==> src/rtl/score_display.sv <==
// rtl/score_display.sv - four-digit seven-segment scoreboard driver for the pong score stage
//
// Ports:
//   clock        in   system clock, rising edge
//   reset        in   asynchronous active-high reset
//   leftpscore   in   left player score 0..3
//   rightpscore  in   right player score 0..3
//   gamestate    in   1 = game in progress
//   seg          out  active-low segments g f e d c b a (bit0 = a)
//   an           out  active-low digit enables, an[3] = leftmost
//   dp           out  active-low decimal point of the enabled digit
//   winner       out  00 none, 10 left won, 01 right won

module score_display #(
    parameter int REFRESH_DIV = 100000,
    parameter int BLINK_DIV   = 25000000,
    parameter int WIN_BLINKS  = 6
) (
    input  logic       clock,
    input  logic       reset,
    input  logic [1:0] leftpscore,
    input  logic [1:0] rightpscore,
    input  logic       gamestate,
    output logic [6:0] seg,
    output logic [3:0] an,
    output logic       dp,
    output logic [1:0] winner
);

    localparam int RW = $clog2(REFRESH_DIV);
    localparam int BW = $clog2(BLINK_DIV);
    localparam int HW = (WIN_BLINKS > 1) ? $clog2(WIN_BLINKS) : 1;

    localparam logic [RW-1:0] REF_LAST   = RW'(REFRESH_DIV - 1);
    localparam logic [BW-1:0] BLINK_LAST = BW'(BLINK_DIV - 1);
    localparam logic [HW-1:0] HALF_LAST  = HW'(WIN_BLINKS - 1);

    localparam logic [6:0] G_DASH  = 7'b0111111;
    localparam logic [6:0] G_BLANK = 7'b1111111;

    typedef enum logic [1:0] {IDLE, PLAY, WIN_BLINK, WIN_HOLD} state_t;

    function automatic logic [6:0] digit_glyph(input logic [1:0] v);
        case (v)
            2'd0:    digit_glyph = 7'b1000000;
            2'd1:    digit_glyph = 7'b1111001;
            2'd2:    digit_glyph = 7'b0100100;
            default: digit_glyph = 7'b0110000;
        endcase
    endfunction

    state_t          state_q;
    logic [1:0]      left_q, right_q, left_prev_q, right_prev_q;
    logic            gs_q, gs_prev_q;
    logic [RW-1:0]   ref_cnt_q;
    logic [1:0]      digit_q;
    logic [BW-1:0]   blink_cnt_q;
    logic [HW-1:0]   half_q;
    logic            lflash_q, rflash_q;
    logic [BW-1:0]   lflash_cnt_q, rflash_cnt_q;
    logic [1:0]      winner_q;
    logic [6:0]      seg_q, seg_d;
    logic [3:0]      an_q, an_d;
    logic            dp_q, dp_d;

    logic gs_rise, gs_fall, l_point, r_point, blank_hit;

    assign gs_rise = gs_q & ~gs_prev_q;
    assign gs_fall = ~gs_q & gs_prev_q;
    // A score returning to 0 is a new-game clear, not a point.
    assign l_point = (left_q != left_prev_q) && (left_q != 2'd0);
    assign r_point = (right_q != right_prev_q) && (right_q != 2'd0);

    always_ff @(posedge clock or posedge reset) begin
        if (reset) begin
            left_q       <= 2'd0;
            right_q      <= 2'd0;
            gs_q         <= 1'b0;
            left_prev_q  <= 2'd0;
            right_prev_q <= 2'd0;
            gs_prev_q    <= 1'b0;
        end else begin
            left_q       <= leftpscore;
            right_q      <= rightpscore;
            gs_q         <= gamestate;
            left_prev_q  <= left_q;
            right_prev_q <= right_q;
            gs_prev_q    <= gs_q;
        end
    end

    // Free-running digit scan, never disturbed by the state machine.
    always_ff @(posedge clock or posedge reset) begin
        if (reset) begin
            ref_cnt_q <= '0;
            digit_q   <= 2'd0;
        end else if (ref_cnt_q == REF_LAST) begin
            ref_cnt_q <= '0;
            digit_q   <= digit_q + 2'd1;
        end else begin
            ref_cnt_q <= ref_cnt_q + RW'(1);
        end
    end

    always_ff @(posedge clock or posedge reset) begin
        if (reset) begin
            state_q      <= IDLE;
            winner_q     <= 2'b00;
            blink_cnt_q  <= '0;
            half_q       <= '0;
            lflash_q     <= 1'b0;
            rflash_q     <= 1'b0;
            lflash_cnt_q <= '0;
            rflash_cnt_q <= '0;
        end else begin
            case (state_q)
                IDLE: begin
                    if (gs_rise) state_q <= PLAY;
                end
                PLAY: begin
                    if (gs_fall) begin
                        lflash_q    <= 1'b0;
                        rflash_q    <= 1'b0;
                        blink_cnt_q <= '0;
                        half_q      <= '0;
                        if (left_q == 2'd3) begin
                            winner_q <= 2'b10;
                            state_q  <= WIN_BLINK;
                        end else if (right_q == 2'd3) begin
                            winner_q <= 2'b01;
                            state_q  <= WIN_BLINK;
                        end else begin
                            winner_q <= 2'b00;
                            state_q  <= IDLE;
                        end
                    end else begin
                        // A fresh point restarts that side's flash from zero.
                        if (l_point) begin
                            lflash_q     <= 1'b1;
                            lflash_cnt_q <= '0;
                        end else if (lflash_q) begin
                            if (lflash_cnt_q == BLINK_LAST) lflash_q <= 1'b0;
                            else lflash_cnt_q <= lflash_cnt_q + BW'(1);
                        end
                        if (r_point) begin
                            rflash_q     <= 1'b1;
                            rflash_cnt_q <= '0;
                        end else if (rflash_q) begin
                            if (rflash_cnt_q == BLINK_LAST) rflash_q <= 1'b0;
                            else rflash_cnt_q <= rflash_cnt_q + BW'(1);
                        end
                    end
                end
                WIN_BLINK: begin
                    if (gs_rise) begin
                        winner_q <= 2'b00;
                        state_q  <= PLAY;
                    end else if (blink_cnt_q == BLINK_LAST) begin
                        blink_cnt_q <= '0;
                        if (half_q == HALF_LAST) state_q <= WIN_HOLD;
                        else half_q <= half_q + HW'(1);
                    end else begin
                        blink_cnt_q <= blink_cnt_q + BW'(1);
                    end
                end
                WIN_HOLD: begin
                    if (gs_rise) begin
                        winner_q <= 2'b00;
                        state_q  <= PLAY;
                    end
                end
                default: state_q <= IDLE;
            endcase
        end
    end

    // Odd half-periods (half_q[0] = 1) blank the winner's digit.
    assign blank_hit = (state_q == WIN_BLINK) && half_q[0] &&
                       (((digit_q == 2'd3) && (winner_q == 2'b10)) ||
                        ((digit_q == 2'd0) && (winner_q == 2'b01)));

    always_comb begin
        an_d = ~(4'b0001 << digit_q);
        dp_d = 1'b1;
        case (digit_q)
            2'd3:    seg_d = digit_glyph(left_q);
            2'd0:    seg_d = digit_glyph(right_q);
            default: seg_d = G_DASH;
        endcase
        if (state_q == IDLE) seg_d = G_DASH;
        if (blank_hit) seg_d = G_BLANK;
        if ((state_q == PLAY) &&
            (((digit_q == 2'd3) && lflash_q) || ((digit_q == 2'd0) && rflash_q)))
            dp_d = 1'b0;
    end

    always_ff @(posedge clock or posedge reset) begin
        if (reset) begin
            seg_q <= G_BLANK;
            an_q  <= 4'b1111;
            dp_q  <= 1'b1;
        end else begin
            seg_q <= seg_d;
            an_q  <= an_d;
            dp_q  <= dp_d;
        end
    end

    assign seg    = seg_q;
    assign an     = an_q;
    assign dp     = dp_q;
    assign winner = winner_q;

endmodule

==> config.mk <==
export PLATFORM = ihp-sg13g2
export DESIGN_NAME = score_display
export DESIGN_NICKNAME = d
export VERILOG_FILES = /design/src/rtl/score_display.sv
export SDC_FILE = /design/constraint.sdc
export NUM_CORES = 1
export LEC_CHECK = 0
export ABC_CLOCK_PERIOD_IN_PS = 3100
export BUFFER_PORTS_ARGS = -buffer_cell sg13g2_buf_2
export CORE_MARGIN = 20
export CORE_UTILIZATION = 50
export CTS_BUF_LIST = sg13g2_buf_2 sg13g2_buf_4 sg13g2_buf_8
export DETAILED_ROUTE_END_ITERATION = 7
export HOLD_SLACK_MARGIN = 0.03
export PLACE_DENSITY = 0.74
export SLEW_MARGIN = 10
export SYNTH_ARGS = -nofsm -noshare
export SYNTH_HDL_FRONTEND = slang
export SYNTH_SLANG_ARGS = --single-unit
==> constraint.sdc <==
create_clock -name clock -period 3.1 [get_ports clock]
set_input_delay 0.31 -clock clock [delete_from_list [all_inputs] [get_ports clock]]
set_output_delay 0.31 -clock clock [all_outputs]
set_load 0.01 [all_outputs]
After elaboration in Yosys (flattened, before gate mapping)
Cells that the tools add are included.
W data, S select, Z words.
- bits in registers: 125
- bits of input ports: 7
- word-level logic and storage cells: 133
- add/sub/neg operators: 6
- equality and inequality tests: 29
- shifts and indexed selects: 1
- muxes and demuxes: 43
- bitwise logic cells: 6
- reductions and logical operators: 29
- operators with widths (cell ; count):
    $mux W25 ; 9
    $add A25 B1 Y25 const B ; 3
    $eq A25 B25 Y1 const B ; 3
    $pmux W25 S2 ; 1
    $pmux W7 S3 ; 2
    $mux W2 ; 10
    $add A17 B1 Y17 const B ; 1
    $eq A17 B17 Y1 const B ; 1
    $mux W17 ; 1
    $eq A2 B2 Y1 const B ; 8
    $mux W7 ; 2
    $pmux W7 S2 ; 1
    $mux W3 ; 4
    $ne A2 B2 Y1 const B ; 6
    $reduce_and A4 Y1 ; 3
    $reduce_bool A2 Y1 ; 6
    $mux W1 ; 10
    $logic_and A1 B1 Y1 ; 9
    $eq A2 B1 Y1 const B ; 4
    $logic_not A2 Y1 ; 4
    $ne A3 B3 Y1 const B ; 2
    $pmux W2 S3 ; 1
    $pmux W3 S2 ; 1
    $reduce_and A3 Y1 ; 2
    other kinds (13) ; 20

Longest topological paths before layout
Gate-level depths: netlist of the first run.
- depth after elaboration: 5
- gate-level depth with buffers: 9
- depth with buffers taken out: 6

Worst setup path before layout of the first run
Ideal clock, no wire load.
- path kind: register -> register
- start point: register blink_cnt_q[1]
- end point: register blink_cnt_q[23]
- arrival: 1.304 ns
- required time: 2.981 ns
- slack: 1.677 ns
- stages on the path, launching flop included: 8
- path buffers: 1
- clock period less this slack: 1.423 ns
- cell sequence: dfrbpq_1 > nand4_1 > or4_1 > buf_4 > nor4_2 > nand4_1 > a21o_1 > a21o_1
- cells in the longest elaborated chain, start to end: 4
- RTL lines (item ; line ; RTL):
    start, declared ; 57 ; logic [BW-1:0] blink_cnt_q;
    start signal, assigned ; 163 ; blink_cnt_q <= blink_cnt_q + BW'(1);
    $add A25 B1 Y25 or $eq A25 B25 Y1 (tied branches) ; 163, 158 ;
    $mux W25 (*) ; 158 ; end else if (blink_cnt_q == BLINK_LAST) begin
    $mux W25 (*) ; 155 ; if (gs_rise) begin
    $pmux W25 S2 (*) ; 116 ; case (state_q)
Every way passes the cells marked *; elsewhere a longest branch is shown, timed or not. The select of a mux whose other input is x is not followed.
A chain may end at the register's enable or synchronous reset.

Final worst setup path of the first run
- start point: register state_q[0]
- end point: register rflash_cnt_q[22]
- cells in the longest elaborated chain, start to end: 2
- RTL lines (item ; line ; RTL):
    start, declared ; 52 ; state_t state_q;
    start signal, assigned ; 107 ; state_q <= IDLE;
    start signal, assigned ; 118 ; if (gs_rise) state_q <= PLAY;
    start signal, assigned ; 128 ; state_q <= WIN_BLINK;
    $eq A2 B1 Y1 ; 116 ;
    $reduce_and A4 Y1 (no source line) ; - ;
    end signal, assigned ; 150 ; else rflash_cnt_q <= rflash_cnt_q + BW'(1);
    end, declared ; 60 ; logic [BW-1:0] lflash_cnt_q, rflash_cnt_q;
No other way between the ends.

==> results.py, run 1 <==
metrics = {
    "cts": {
        "root_buffer": "buf_8",
        "cts.sinks": 124,
        "post-cts-setup-buffer-count": 0,
        "clk_latency_ns": 0.30,
        "cts_resized": 0,
        "hold_buffers": 0,
        "path_clk_slew_ns": 0.02,
        "cts_tree": "built",
        "cts_inserted_buffers": 49,
        "cts.htree.levels": 5,
        "clock_path_buffers": 3,
    },
    "cells_and_area": {
        "final_common_cell": "dfrbpq_1",
        "layout-drive-gt1-share_pct": 10.04,
        "syn_to_final_growth_pct": 10.92,
        "nFillCells": 1167,
        "antenna_cells": 0,
        "final_nets": 772,
        "layout_common_cells": "dfrbpq_1, nor2_1, nand2_1",
        "final_design_area_no_fill_um2": 12870,
    },
    "power_and_ir_drop": {
        "p_seq_share_pct": 54.3,
        "power_frac_clock_pct": 39.1,
        "p_sw_share_pct": 18.13,
        "power_density_nw_per_um2": 335.8,
        "power.leakage_nw": 671.1,
        "p_sw_mw": 0.7832,
        "combPwrFrac_pct": 6.6,
        "vdd_drop_max_v": 0.004097,
        "intPower_mw": 3.537,
    },
    "die": {
        "io_pins": 21,
        "core_um2": 22430,
        "dieArea_um2": 36990,
        "initial_core_util_pct": 51.72,
        "dieWidth_um": 192.3,
        "nWellTaps": 0,
        "die_h_um": 192.3,
        "rows": 39,
    },
    "worst_setup_path": {
        "arrival_ns": 1.89,
        "cp_common_cell": "buf_1",
        "cp.buffers_inverters": 4,
        "path_class": "reg -> reg",
        "path_cells": "nor2b_2 > nand2_1 > buf_1 > nor2_1 > buf_1 > buf_1 > buf_1 > nor2_1 > mux2_1",
        "crit_fanout": 8,
        "critPathMaxStageDelay_ns": 0.25,
        "worst_setup_path_start_kind": "register",
        "reg2reg_depth": 9,
        "r2r-end": "rflash_cnt_q[22]$_DFFE_PP0P_",
        "r2r-start": "state_q[0]$_DFFE_PP0P_",
        "cpMaxStageDelayCell": "dfrbpq_1",
        "cp.required_ns": 3.27,
        "crit_family": "buffers and inverters",
        "cp_num_cells": 9,
        "regToRegSetupSlack_ns": 1.38,
        "cp-end-kind": "register",
    },
    "placed_design": {
        "portBuffers": 20,
        "place_area_um2": 11690,
        "gp_congestion": 0.4760,
        "dp_hpwl_mm": 13.34,
    },
    "grt": {
        "overflow": 0,
        "antenna_found_initial": 0,
        "grt_usage_pct": 6.966,
        "grt_first_pass_wirelength_mm": 31.08,
        "grt_pass1_vias": 5018,
        "grt_max_degree": 17,
    },
    "detailed_routing": {
        "via_count": 5065,
        "drtIter0Drc": 267,
        "drt-total-wl_mm": 18.56,
        "antenna_left": 0,
        "wire_per_inst_um": 24.19,
        "vias_per_cell": 6.604,
        "first_pass_iters": 5,
        "drc": 0,
    },
    "synth": {
        "syn_avg_cell_area_um2": 16.67,
        "synth_area_um2": 11600,
        "synth_cell_type_count": 33,
        "synth_fp_nets": 703,
        "ys_warn_count": 1,
        "ys_ff_latch": 124,
        "synth-seq-area-share_pct": 52.36,
        "synth_cells": 696,
    },
    "timing": {
        "setup_viol": 0,
        "fmax_mhz": 582.1,
        "period_share_pct": 55.41,
        "slew_viol_final": 0,
        "drv_fanout": 1,
        "fin_crit_ns": 1.718,
        "tightest_slew_ns": 0.4194,
        "fin_skew_ns": 0.006814,
        "slew_headroom_pct": 83.27,
        "hold_violations": 0,
        "holdWs_ns": 0.1057,
        "rsz0062_at_grt": "false",
        "setup_tns_ns": 0,
    },
    "min_path": {
        "worst_hold_path.endpoint": "left_q[0]$_DFF_PP0_",
        "hold_depth": 1,
        "min_from": "leftpscore[0]",
        "hp-class": "in -> reg",
    },
    "status": {
        "failed_checks": "max-fanout violations",
        "status": "finished, violations left",
    },
    "flow_run": {
        "max_cap_viol_count": 0,
    },
}
==> registers in the layout, summed over array words and instances (netlist names), 2 cells and up <==
name and cells:
right_prev_q 2, state_q 2, half_q 3, left_q 2
left_prev_q 2, an 4, ref_cnt_q 17, seg 6
blink_cnt_q 25, right_q 2, digit_q 2, winner 2
rflash_cnt_q 25, lflash_cnt_q 25
==> synthesized netlist by cell type (all sizes together) <==
master  instances  area share, %
and2           13            1.0
nor4           21            2.3
nand3b          2           0.22
a21o           23            2.5
nand2b         14            1.1
nor3           26            2.0
dfrbpq        124             52
nand2          57            3.6
xnor2          31            3.9
nor2b          15            1.2
a22oi           7           0.65
nand3          38            3.0
buf            38            3.0
and3            9           0.99
o21ai          38            3.0
or3             6           0.66
or4             6           0.75
nor2           84            5.3
a221oi          3           0.38
xor2           22            2.8
inv            44            2.1
a21oi          24            1.9
and4            8            1.0
nand4          29            2.7
or2             7           0.55
mux2            7            1.1
==> power groups by stage <==
stage          clock network [mW]  logic, mW  registers, mW
2_1_floorplan                   0      0.216           2.34
3_3_place_gp                    0      0.276           2.35
3_5_place_dp                    0      0.284           2.36
4_1_cts                      1.70      0.286           2.34
5_1_grt                      1.79      0.317           2.35
6_report                     1.69      0.285           2.34
==> per-stage QoR <==
stage / std cells / util [%] / power [mW] / worst slack (ns)
floorplan: 696 / - / 2.554 / 0.4599
global placement: 714 / 52.12 / 2.630 / 1.495
detailed placement: 714 / 52.12 / 2.643 / 1.417
CTS: 767 / 57.36 / 4.334 / 1.408
global route: 767 / 57.36 / 4.456 / 1.211
finish: 767 / 57.36 / 4.321 / 1.382
==> cell type report <==
type | instances | area [µm²] | share of cell area, %
clock inverter | 4 | 21.77 | 0.1692
multi-input combinational | 490 | 4933 | 38.34
timing repair buffer | 56 | 442.7 | 3.441
sequential | 124 | 6075 | 47.21
clock buffer | 49 | 1156 | 8.982
inverter | 44 | 239.5 | 1.861
==> how the worst max path moves through the flow <==
stage	endpoint	startpoint	slack (ns)
final	rflash_cnt_q[22]$_DFFE_PP0P_	state_q[0]$_DFFE_PP0P_	1.38
after global routing	blink_cnt_q[22]$_DFFE_PP0P_	state_q[1]$_DFFE_PP0P_	1.21
after CTS	rflash_cnt_q[22]$_DFFE_PP0P_	state_q[0]$_DFFE_PP0P_	1.41
after detailed placement	rflash_cnt_q[22]$_DFFE_PP0P_	state_q[0]$_DFFE_PP0P_	1.42
after global placement	blink_cnt_q[22]$_DFFE_PP0P_	state_q[1]$_DFFE_PP0P_	1.49
after floorplan	an[0]$_DFF_PP1_	reset	0.46
==> per-layer routing <==
metal | vias to the layer above | GRT usage, % | wire, µm
Metal1 | 2619 | - | -
Metal2 | 2297 | 18.41 | 10410
Metal3 | 149 | 10.30 | 7524
Metal4 | 0 | 0.09726 | 619
Metal5 | - | 0 | 0
==> logic make-up (layout without fill, tap and decap cells) <==
logic type / Yosys count / after routing / share of synthesized area (%)
XOR/XNOR: 53 / 53 / 6.631
multiplexers: 7 / 7 / 1.095
flip-flops: 124 / 124 / 52.36
buffers and inverters: 82 / 153 / 5.114
AO/OA/AOI/OAI: 95 / 95 / 8.396
AND/OR/NAND/NOR: 335 / 335 / 26.40
No activity file was read; power rests on OpenSTA's default activity.
==> inputs of run 2 (changes only) <==
Settings changed: ABC_CLOCK_PERIOD_IN_PS 3100 to 1520, PLACE_DENSITY 0.74 to 0.76.
Clock period 3.1 ns to 1.52 ns, I/O delays scaled along.
==> run 2 against run 1 <==
The run still ends with max-fanout violations unresolved. Non-clock buffer count grew 46. Final cell count grew 6.0%. Sequential share of layout area shrank 1.5 points. Wire length grew 3.1%. First-iteration DRC count grew 4.5%. Design area grew 3.4%. Combinational power grew 130%. Register-to-register slack lost 1.3 ns. Power grew 110%. Hold slack gained 0.13 ns. Critical endpoint is now lflash_cnt_q[14]$_DFFE_PP0P_. Largest power group unchanged.
==> results.py, run 2 (synthesized netlist as in run 1, its figures left out) <==
metrics = {
    "cells_and_area": {
        "nFillCells": 1144,
        "final_nets": 818,
        "fin_cells": 813,
        "register_area_um2": 6080,
        "layout-drive-gt1-share_pct": 10.70,
        "multi_input_comb_area_um2": 4950,
        "final_common_cell": "dfrbpq_1",
        "reg_top3": "blink_cnt_q (25), lflash_cnt_q (25), rflash_cnt_q (25)",
        "layout_common_cells": "dfrbpq_1, nor2_1, buf_1",
        "syn_to_final_growth_pct": 14.67,
        "utilization_pct": 59.31,
        "antenna_cells": 0,
    },
    "min_path": {
        "worst_hold_path.endpoint": "gs_prev_q$_DFF_PP0_",
        "hold_depth": 0,
        "hp-class": "reg -> reg",
        "min_from": "gs_q$_DFF_PP0_",
    },
    "worst_setup_path": {
        "regToRegSetupSlack_ns": 0.05,
        "cp.required_ns": 1.69,
        "reg2reg_depth": 8,
        "crit_fanout": 8,
        "cp-end-kind": "register",
        "r2r-start": "lflash_cnt_q[0]$_DFFE_PP0P_",
        "path_class": "reg -> reg",
        "arrival_ns": 1.64,
        "r2r-end": "lflash_cnt_q[14]$_DFFE_PP0P_",
        "worst_setup_path_start_kind": "register",
    },
    "cts": {
        "path_clk_slew_ns": 0.02,
        "clock_path_buffers": 3,
        "cts.sinks": 124,
        "root_buffer": "buf_8",
        "cts.htree.levels": 5,
        "cts_inserted_buffers": 49,
        "clk_latency_ns": 0.30,
        "cts_tree": "built",
    },
    "placed_design": {
        "gp_congestion": 0.4764,
        "place_inst": 747,
        "dp_hpwl_mm": 13.87,
        "portBuffers": 20,
    },
    "timing": {
        "fin_crit_ns": 1.473,
        "fmax_mhz": 679.0,
        "slew_headroom_pct": 86.51,
        "tightest_slew_ns": 0.3383,
        "fin_skew_ns": 0.007454,
        "setup_tns_ns": 0,
        "period_share_pct": 96.89,
        "drv_fanout": 1,
        "slew_viol_final": 0,
        "holdWs_ns": 0.2307,
        "hold_violations": 0,
        "setup_viol": 0,
    },
    "die": {
        "die_h_um": 192.3,
        "nWellTaps": 0,
        "initial_core_util_pct": 51.72,
        "dieArea_um2": 36990,
        "rows": 39,
        "io_pins": 21,
        "dieWidth_um": 192.3,
        "core_um2": 22430,
    },
    "status": {
        "status": "finished, violations left",
        "failed_checks": "max-fanout violations",
    },
    "detailed_routing": {
        "drt-total-wl_mm": 19.13,
        "antenna_left": 0,
        "dr_wl_metal3_mm": 7.996,
        "wl_metal4_um": 722,
        "metal2_length_mm": 10.40,
        "wire_per_inst_um": 23.53,
        "top_layer": "Metal5",
        "via_count": 5293,
        "drtIter0Drc": 279,
        "drc": 0,
        "first_pass_iters": 5,
        "vias_per_cell": 6.510,
    },
    "grt": {
        "grt_pass1_vias": 5286,
        "overflow": 0,
        "grt_max_degree": 17,
        "grt_usage_pct": 7.145,
        "grt_first_pass_wirelength_mm": 31.79,
        "antenna_found_initial": 0,
    },
    "power_and_ir_drop": {
        "power_density_nw_per_um2": 666.5,
        "power.leakage_nw": 651.5,
        "vdd_drop_max_v": 0.01081,
    },
    "flow_run": {
        "max_cap_viol_count": 0,
    },
}
[run 2: cell types whose count changed in the layout (fill, tap and decap cells not counted), moves of 2 or more]
cell and delta:
buf_1 +37, buf_4 +2, dfrbpq_1 -3, dfrbpq_2 +3
dlygate4sd3_1 +5
[run 2: worst max-delay path by stage]
stage	start	endpoint	slack, ns	cells after the start
floorplan	reset	an[0]$_DFF_PP1_	0.07	1
CTS	lflash_cnt_q[2]$_DFFE_PP0P_	lflash_cnt_q[14]$_DFFE_PP0P_	0.004	7
global route	blink_cnt_q[9]$_DFFE_PP0P_	blink_cnt_q[21]$_DFFE_PP0P_	-0.05	8
finish	lflash_cnt_q[0]$_DFFE_PP0P_	lflash_cnt_q[14]$_DFFE_PP0P_	0.05	8
detailed placement	lflash_cnt_q[2]$_DFFE_PP0P_	lflash_cnt_q[14]$_DFFE_PP0P_	0.02	7
global placement	lflash_cnt_q[2]$_DFFE_PP0P_	lflash_cnt_q[14]$_DFFE_PP0P_	0.11	7
[run 2: metal layers]
| metal | GRT usage, % | vias up |
|---|---|---|
| Metal2 | 18.48 | 2412 |
| Metal5 | 0 | - |
| Metal1 | - | 2718 |
| Metal3 | 10.89 | 161 |
| Metal4 | 0.07295 | 2 |
[run 2: timing repair]
action,CTS,global route
hold buffers,5,0
setup buffers,0,8
endpoints found under the hold margin,5,0
endpoints found under the setup margin,0,17
resized for setup,0,5
[run 2: worst max-delay path: stages (launching register included)]
cell	delay [ns]
dfrbpq_1	0.21
nand4_1	0.16
buf_4	0.12
or4_1	0.21
a21oi_2	0.11
buf_1	0.19
nand4_1	0.16
xor2_1	0.13
nor2_1	0.06
[run 2: per-stage QoR]
step | power (mW) | instance area, µm² | setup WS [ns]
final | 8.866 | 13300 | 0.04734
after floorplan | 5.193 | 11600 | 0.07281
after CTS | 8.880 | 13210 | 0.004313
after global placement | 5.403 | 11960 | 0.1105
after detailed placement | 5.432 | 11960 | 0.01790
after global routing | 9.141 | 13300 | -0.04605
[run 2: final cells by class]
class                   count  area share [%]
clock buffers              49           8.688
clock inverters             4          0.1637
inverters                  44           1.814
multi-input cells         490           37.21
flip-flops and latches    124           45.70
repair buffers            102           6.424
[run 2: power by group]
group,internal [mW],switching [mW]
Clock,2.36,1.09
Sequential,4.64,0.118
Combinational,0.251,0.403
